==> config.mk <==
export PLATFORM = ihp-sg13g2
export DESIGN_NAME = fpmul_host_if
export DESIGN_NICKNAME = d
export VERILOG_FILES = /design/src/rtl/fpmul_host_if.sv
export SDC_FILE = /design/constraint.sdc
export NUM_CORES = 1
export LEC_CHECK = 0
export ABC_CLOCK_PERIOD_IN_PS = 2940
export BUFFER_PORTS_ARGS = -buffer_cell sg13g2_buf_2
export CORE_UTILIZATION = 40
export CTS_CLUSTER_DIAMETER = 60
export CTS_CLUSTER_SIZE = 5
export DETAILED_ROUTE_END_ITERATION = 8
export PLACE_DENSITY = 0.6
export SETUP_SLACK_MARGIN = 0.4
export SYNTH_ARGS = -nofsm -noshare
export SYNTH_HDL_FRONTEND = slang
export SYNTH_SLANG_ARGS = --single-unit
export TNS_END_PERCENT = 10
==> constraint.sdc <==
create_clock -name clk -period 2.94 [get_ports clk]
set_input_delay 0.147 -clock clk [delete_from_list [all_inputs] [get_ports clk]]
set_output_delay 0.147 -clock clk [all_outputs]
set_load 0.05 [all_outputs]
==> src/rtl/fpmul_host_if.sv <==
// Host-side driver for the FP multiplier Start/Done handshake: operand FIFO,
// single-outstanding issue FSM with watchdog, and an in-order result register.
module fpmul_host_if #(
    parameter int unsigned DEPTH   = 4,
    parameter int unsigned TIMEOUT = 15
) (
    input  logic        clk,
    input  logic        rst,
    input  logic        in_valid,
    output logic        in_ready,
    input  logic [31:0] in_a,
    input  logic [31:0] in_b,
    output logic        out_valid,
    input  logic        out_ready,
    output logic [31:0] out_p,
    output logic [6:0]  out_flags,
    output logic        mul_start,
    output logic [31:0] mul_a,
    output logic [31:0] mul_b,
    input  logic        mul_done,
    input  logic [31:0] mul_p,
    input  logic        mul_of,
    input  logic        mul_uf,
    input  logic        mul_nan,
    input  logic        mul_inf,
    input  logic        mul_dnf,
    input  logic        mul_zf,
    output logic        busy,
    output logic [15:0] ops_cnt
);

    localparam int unsigned AW = (DEPTH > 1) ? $clog2(DEPTH) : 1;
    localparam int unsigned TW = $clog2(TIMEOUT + 1);
    localparam logic [AW:0]   FULL_CNT  = (AW + 1)'(DEPTH);
    localparam logic [TW-1:0] TIMER_END = TW'(TIMEOUT - 1);

    typedef enum logic [1:0] {
        S_IDLE,
        S_ISSUE,
        S_WAIT
    } state_t;

    state_t        state_q, state_d;
    logic [TW-1:0] timer_q, timer_d;

    logic [31:0] fifo_a_q [DEPTH];
    logic [31:0] fifo_b_q [DEPTH];
    logic [AW-1:0] wr_ptr_q, rd_ptr_q;
    logic [AW:0]   count_q;

    logic [31:0] mul_a_q, mul_b_q;
    logic        out_valid_q;
    logic [31:0] out_p_q;
    logic [6:0]  out_flags_q;
    logic [15:0] ops_cnt_q;

    logic        push, pop, load_op;
    logic        res_load;
    logic [31:0] res_p;
    logic [6:0]  res_flags;

    assign in_ready  = (count_q < FULL_CNT);
    assign push      = in_valid & in_ready;
    assign pop       = (state_q == S_ISSUE);
    assign mul_start = (state_q == S_ISSUE);
    assign busy      = (state_q != S_IDLE) || (count_q != '0);
    assign mul_a     = mul_a_q;
    assign mul_b     = mul_b_q;
    assign out_valid = out_valid_q;
    assign out_p     = out_p_q;
    assign out_flags = out_flags_q;
    assign ops_cnt   = ops_cnt_q;

    always_comb begin
        state_d   = state_q;
        timer_d   = timer_q;
        load_op   = 1'b0;
        res_load  = 1'b0;
        res_p     = '0;
        res_flags = '0;
        case (state_q)
            S_IDLE: begin
                // Only issue when the result slot is free or being drained this cycle.
                if ((count_q != '0) && (!out_valid_q || out_ready)) begin
                    load_op = 1'b1;
                    state_d = S_ISSUE;
                end
            end
            S_ISSUE: begin
                timer_d = '0;
                state_d = S_WAIT;
            end
            S_WAIT: begin
                timer_d = timer_q + 1'b1;
                if (mul_done) begin
                    res_load  = 1'b1;
                    res_p     = mul_p;
                    res_flags = {1'b0, mul_of, mul_uf, mul_nan, mul_inf, mul_dnf, mul_zf};
                    state_d   = S_IDLE;
                end else if (timer_q == TIMER_END) begin
                    res_load  = 1'b1;
                    res_p     = '0;
                    res_flags = 7'b1000000;
                    state_d   = S_IDLE;
                end
            end
            default: state_d = S_IDLE;
        endcase
    end

    always_ff @(posedge clk or negedge rst) begin
        if (!rst) begin
            state_q     <= S_IDLE;
            timer_q     <= '0;
            wr_ptr_q    <= '0;
            rd_ptr_q    <= '0;
            count_q     <= '0;
            mul_a_q     <= '0;
            mul_b_q     <= '0;
            out_valid_q <= 1'b0;
            out_p_q     <= '0;
            out_flags_q <= '0;
            ops_cnt_q   <= '0;
        end else begin
            state_q <= state_d;
            timer_q <= timer_d;
            if (push) begin
                wr_ptr_q <= wr_ptr_q + 1'b1;
            end
            if (pop) begin
                rd_ptr_q <= rd_ptr_q + 1'b1;
            end
            case ({push, pop})
                2'b10:   count_q <= count_q + 1'b1;
                2'b01:   count_q <= count_q - 1'b1;
                default: count_q <= count_q;
            endcase
            if (load_op) begin
                mul_a_q <= fifo_a_q[rd_ptr_q];
                mul_b_q <= fifo_b_q[rd_ptr_q];
            end
            // A fresh result takes precedence over the consume-side clear.
            if (res_load) begin
                out_valid_q <= 1'b1;
                out_p_q     <= res_p;
                out_flags_q <= res_flags;
                ops_cnt_q   <= ops_cnt_q + 1'b1;
            end else if (out_valid_q && out_ready) begin
                out_valid_q <= 1'b0;
            end
        end
    end

    always_ff @(posedge clk) begin
        if (push) begin
            fifo_a_q[wr_ptr_q] <= in_a;
            fifo_b_q[wr_ptr_q] <= in_b;
        end
    end

endmodule

==> metrics.csv, run 1 <==
metric,value,unit
cts_sinks,389,
setup_viol_count_final,0,
clockBufferDepth,3,
fmax,581,MHz
seq_area_frac_synth,63.1,%
multiInputGateArea,10100,um^2
clk_latency,0.41,ns
wirelength_metal2,28100,um
grt_setup_unrepaired,false,
die_area,96000,um^2
wire_per_inst,31.0,um
powerDensity,600,nW/um^2
worstSetupPathType,flip-flop to flip-flop,
wl_metal3,27800,um
leakage,2520,nW
cp.required,3.22,ns
dr.pass1.iters,4,
gp_congestion,0.581,
die_w,310,um
antenna_left,0,
setup_tns,0,ns
cp-start-kind,flip-flop,
synthMuxAreaShare,27.3,%
status,finished with violations,
synth_top_area_share,63.1,%
pin_count,230,
ctsHtreeMaxLevel,4,
fin_nets,1914,
finalHoldViolCount,0,
fp.coreArea,74700,um^2
synth_area_per_cell,28.2,um^2
maxCapViolations,0,
min_from,in_valid,
ys_top_cells_by_area,"dfrbpq_1 (63%), mux2_1 (19%), mux4_1 (8.1%)",
hold_end,count_q[2],
fin_skew,0.00670,ns
grt_overflow,0,
initial_utilization,40.4,%
hp-class,input pin to flip-flop,
hold_depth,3,
path_clk_slew,0.02,ns
synth_xor_area_share,1.15,%
drc,0,
tritoncts,built,
synth_compound_area_share,1.69,%
synthTopCellsByCount,"dfrbpq_1 (389), mux2_1 (320), mux4_1 (64), inv_1 (49), o21ai_1 (44)",
placed_area,34200,um^2
synth.distinct_cells,29,
r2r-end,fifo_b_q[1][28],
rows,72,
antenna_found_initial,0,
post-route-util,54.0,%
vdd_drop_max,7610,uV
cts_buffers,96,
crit_fanout,8,
regArea,19100,um^2
r2r-start,count_q[2],
die_y,310,um
finalMaxSlewViolations,0,
r2r.worst_path.cells,6,
syn2layout_area_growth,33.5,%
synth_simple_gate_area_share,3.25,%
post-dp-hpwl,40700,um
diodes,0,
wl,56100,um
num_vias,10161,
grt_max_degree,17,
wl_metal4,220,um
synth.largest_area_cell,dfrbpq_1,
violations,fanout limit,
maxSlewHeadroom,80.3,%
grt_pass1_wl,85500,um
tightest_slew,0.493,ns
cp-end-kind,flip-flop,
fin_crit_sh,58.5,%
synth_area,30200,um^2
netlist_instances,1073,
yosysMostFrequentCell,dfrbpq_1,
r2r_slack,1.22,ns
port-buffer-count,229,
critical_path_arrival,2.00,ns
top_layer,Metal4,
dr.first_iter.drc_count,323,
n_fill_cell,3706,
grt_pass1_vias,11641,
synth_comb_area_leader,multiplexers,
synth_seq_cells,389,
nWellTaps,0,
fin_crit,1.72,ns
grtUsageTotal,7.57,%
cts_root_buf,buf_8,
viasPerCell,5.61,
drive_above_1_share,19.3,%
synth_top_flop_cell,dfrbpq_1,
drv_fanout,1,
final_design_area_no_fill,40400,um^2
yosysWarnings,1,
==> kinds of logic after synthesis <==
| logic type | Yosys count |
|---|---|
| AO/OA/AOI/OAI | 55 |
| buffers and inverters | 120 |
| other | 1 |
| AND/OR/NAND/NOR | 100 |
| multiplexers | 384 |
| XOR/XNOR | 24 |
| flip-flops | 389 |
==> per-layer routing <==
layer | vias to the layer above | global-route usage, %
Metal5 | - | 0
Metal4 | 0 | 0
Metal3 | 41 | 13.6
Metal2 | 4642 | 16.9
Metal1 | 5478 | -
==> metrics by stage <==
| step | hold WS [ns] | setup slack (ns) | instances | power (mW) |
|---|---|---|---|---|
| after global placement | 0.269 | 1.11 | 1604 | 17.5 |
| after floorplan | 0.228 | 1.76 | 1328 | 16.0 |
| after detailed placement | 0.274 | 1.06 | 1604 | 17.6 |
| after CTS | 0.00440 | 1.12 | 1810 | 24.4 |
| final | 0.0333 | 1.22 | 1810 | 24.2 |
| after global routing | 0.0151 | 0.987 | 1810 | 25.1 |
==> registers in the layout, summed over array words and instances, names as in the netlist, 3 cells and up <==
register,flops
count_q,3
timer_q,4
out_p,32
out_flags,7
mul_b,32
fifo_a_q,128
mul_a,32
ops_cnt,16
fifo_b_q,128
==> timing repair <==
item	CTS	global route
resized for setup	0	0
setup buffers	0	0
hold endpoints to repair	300	0
hold buffers	105	0
==> report_power, final <==
| part | switching [mW] | total [mW] | internal [mW] |
|---|---|---|---|
| Sequential | 0.897 | 11.6 | 10.7 |
| Combinational | 2.83 | 5.99 | 3.16 |
| Clock | 1.90 | 6.66 | 4.76 |
==> layout by cell type, fill, tap and decap left out, types with 5 or more instances in the layout <==
master	count
nand2b_1	5
buf_2	242
dfrbpq_1	389
dlygate4sd3_1	105
nor3_1	8
nand2_1	12
xnor2_1	12
inv_1	51
buf_1	104
tiehi	256
xor2_1	12
buf_16	96
nor4_2	7
o21ai_1	44
mux4_1	64
nand3_1	43
mux2_1	320
a21oi_1	6
nor2_1	7
==> how the worst max path moves through the flow <==
stage	start	to	slack [ns]	cells past startpoint
detailed placement	in_valid	fifo_b_q[1][28]	1.06	7
finish	count_q[2]	fifo_b_q[1][28]	1.22	6
CTS	count_q[2]	fifo_b_q[1][28]	1.12	6
global placement	in_valid	fifo_b_q[1][23]	1.11	7
floorplan	ops_cnt[1]	ops_cnt[9]	1.76	5
global route	count_q[2]	fifo_a_q[1][0]	0.99	6
==> critical path: stages, from the launching register on <==
cell,delay [ns]
dfrbpq_1,0.21
nor2b_1,0.13
nand2_1,0.13
nor2_1,0.41
buf_2,0.27
buf_1,0.23
mux2_1,0.21
==> area by class of cell <==
cell class                 instances  share of cell area (%)
clock buffer                      97                    10.8
timing repair buffer             452                    11.6
sequential                       389                    47.2
multi-input combinational        563                    25.0
clock inverter                     4                  0.0629
tie                              256                    4.60
inverter                          49                   0.661
Note: power is estimated with default switching activity, not from simulation.
==> run 2: changes to the inputs <==
--- a/config.mk
+++ b/config.mk
@@ -5,7 +5,7 @@
 export SDC_FILE = /design/constraint.sdc
 export NUM_CORES = 1
 export LEC_CHECK = 0
-export ABC_CLOCK_PERIOD_IN_PS = 2940
+export ABC_CLOCK_PERIOD_IN_PS = 1700
 export BUFFER_PORTS_ARGS = -buffer_cell sg13g2_buf_2
 export CORE_UTILIZATION = 40
 export CTS_CLUSTER_DIAMETER = 60
==> constraint.sdc (replaced) <==
create_clock -name clk -period 1.7 [get_ports clk]
set_input_delay 0.085 -clock clk [delete_from_list [all_inputs] [get_ports clk]]
set_output_delay 0.085 -clock clk [all_outputs]
set_load 0.05 [all_outputs]
==> run 2 against run 1 <==
Against the previous run: the run still ends with fanout limit unresolved; total power up 74%; routed wire length up 1.4%; design area grew 1.3%; sequential share of layout area shrank 0.57 points; global-route usage is 0.17 points higher; sequential power up 72%; highest routed layer unchanged.
==> metrics.csv, run 2 (synthesis gave the netlist of run 1 again) <==
metric,value,unit
fin_nets,1942,
initial_utilization,40.4,%
die_area,96000,um^2
grt_max_degree,17,
grtUsageTotal,7.74,%
antenna_found_initial,0,
maxSlewHeadroom,88.1,%
critPathMaxStageDelay,0.23,ns
setup_tns,0,ns
cts_buffers,96,
final_cell_mix,"dfrbpq_1 (385), mux2_1 (320), buf_2 (277)",
maxCapViolations,0,
fin_skew,0.00752,ns
path_clk_slew,0.02,ns
grt_overflow,0,
numPlacedInstances,1626,
reg.largest.list,"fifo_a_q x128, fifo_b_q x128",
post-dp-hpwl,41600,um
regArea,19100,um^2
p_sw_share,23.2,%
intPower,32.4,mW
viasPerCell,5.54,
critical_path_arrival,1.60,ns
n_fill_cell,3721,
finalMaxSlewViolations,0,
tightest_slew,0.298,ns
syn2layout_area_growth,35.2,%
ctsHtreeMaxLevel,4,
final_design_area_no_fill,40900,um^2
drv_fanout,1,
fin_crit_sh,77.6,%
diodes,0,
fp.coreArea,74700,um^2
crit_fanout,8,
worstSetupPathType,flip-flop to flip-flop,
cts_sinks,389,
placed_area,34500,um^2
vdd_drop_max,14300,uV
clkPwrFrac,27.5,%
drive_above_1_share,22.6,%
tritoncts,built,
critical-path-top-delay-family,simple AND/OR/NAND/NOR gates,
finalHoldViolCount,0,
grt_pass1_vias,11621,
path_cells,"nor2b_2, nand4_1, buf_1, buf_2, nor4_1, xor2_1",
drc,0,
wl,56900,um
die_w,310,um
wire_per_inst,31.0,um
setup_viol_count_final,0,
fmax,758,MHz
gp_congestion,0.582,
cp.required,1.98,ns
powerDensity,1030,nW/um^2
pin_count,230,
clockBufferDepth,3,
nWellTaps,0,
hp-class,input pin to asynchronous set/reset pin,
status,finished with violations,
port-buffer-count,229,
multiInputGateArea,10100,um^2
grt_pass1_wl,87300,um
pwr-share-seq,47.3,%
leakage,2480,nW
p_sw,9.77,mW
dr.pass1.iters,4,
layout.cells.non_filler,1836,
cp-start-kind,flip-flop,
slowest_stage,dfrbpq_2,
violations,fanout limit,
antenna_left,0,
fin_crit,1.32,ns
num_vias,10177,
pwr-share-comb,25.2,%
die_y,310,um
grt_setup_unrepaired,true,
cp-end-kind,flip-flop,
rows,72,
path_buf_inv,2,
mostFrequentLayoutCell,dfrbpq_1,
cts_root_buf,buf_8,
dr.first_iter.drc_count,345,
r2r_slack,0.38,ns
clk_latency,0.40,ns
-- run 2: changes by cell type in the layout (fill, tap and decap cells not counted), moves of 3 or more --
cell      change
dfrbpq_2      +4
buf_2        +35
buf_1        -26
inv_1         -3
dfrbpq_1      -4
buf_4        +14
buf_8         +7
-- run 2: stage by stage --
stage,setup slack (ns),hold slack (ns),utilization [%],total power [mW]
floorplan,0.516,0.166,-,27.6
global placement,0.262,0.264,46.2,30.4
detailed placement,0.211,0.260,46.2,30.6
CTS,0.313,0.181,54.5,42.4
global route,0.319,0.186,54.7,43.8
finish,0.381,0.179,54.7,42.2
-- run 2: power groups by stage --
stage          Clock, mW  Combinational (mW)  Sequential (mW)
4_1_cts             11.7                10.7             20.0
3_5_place_dp           0                10.5             20.1
5_1_grt             12.1                11.4             20.3
3_3_place_gp           0                10.4             20.0
2_1_floorplan          0                6.20             21.4
6_report            11.6                10.6             20.0
-- run 2: metal layers --
metal	track usage, %	up-vias	routed length (um)	share of wire [%]
Metal4	0	0	235	0.41
Metal2	17.5	4583	29000	51
Metal1	-	5546	-	-
Metal5	0	-	0	0
Metal3	13.7	48	27600	49
-- run 2: area by class of cell --
type	count	share of cell area, %
clock buffer	99	10.8
multi-input combinational	563	24.8
sequential	389	46.7
inverter	49	0.657
timing repair buffer	480	12.6
tie	256	4.55
-- run 2: timing repair --
action | 4_1_cts | 5_1_grt
setup buffers | 2 | 4
hold buffers | 105 | 0
pin swaps | 2 | 3
gates resized for setup | 18 | 23
hold endpoints to repair | 298 | 0
endpoints found under the setup margin | 224 | 302
gates cloned | 0 | 0
-- run 2: final timing paths --
path,startpoint,endpoint,cells past startpoint
setup reg to reg,state_q[1],ops_cnt[8],6
max in group asynchronous,rst,rd_ptr_q[1],4
hold / removal,rst,mul_a[5],2
min in group clk,mul_done,out_flags[6],3
hold reg to reg,ops_cnt[8],ops_cnt[8],1
setup / recovery,state_q[1],ops_cnt[8],6
-- run 2: worst register-to-register path, stage by stage (launching register included) --
cell and delay [ns]:
dfrbpq_2 0.23, nor2b_2 0.18, nand4_1 0.14, buf_1 0.15
buf_2 0.15, nor4_1 0.21, xor2_1 0.13
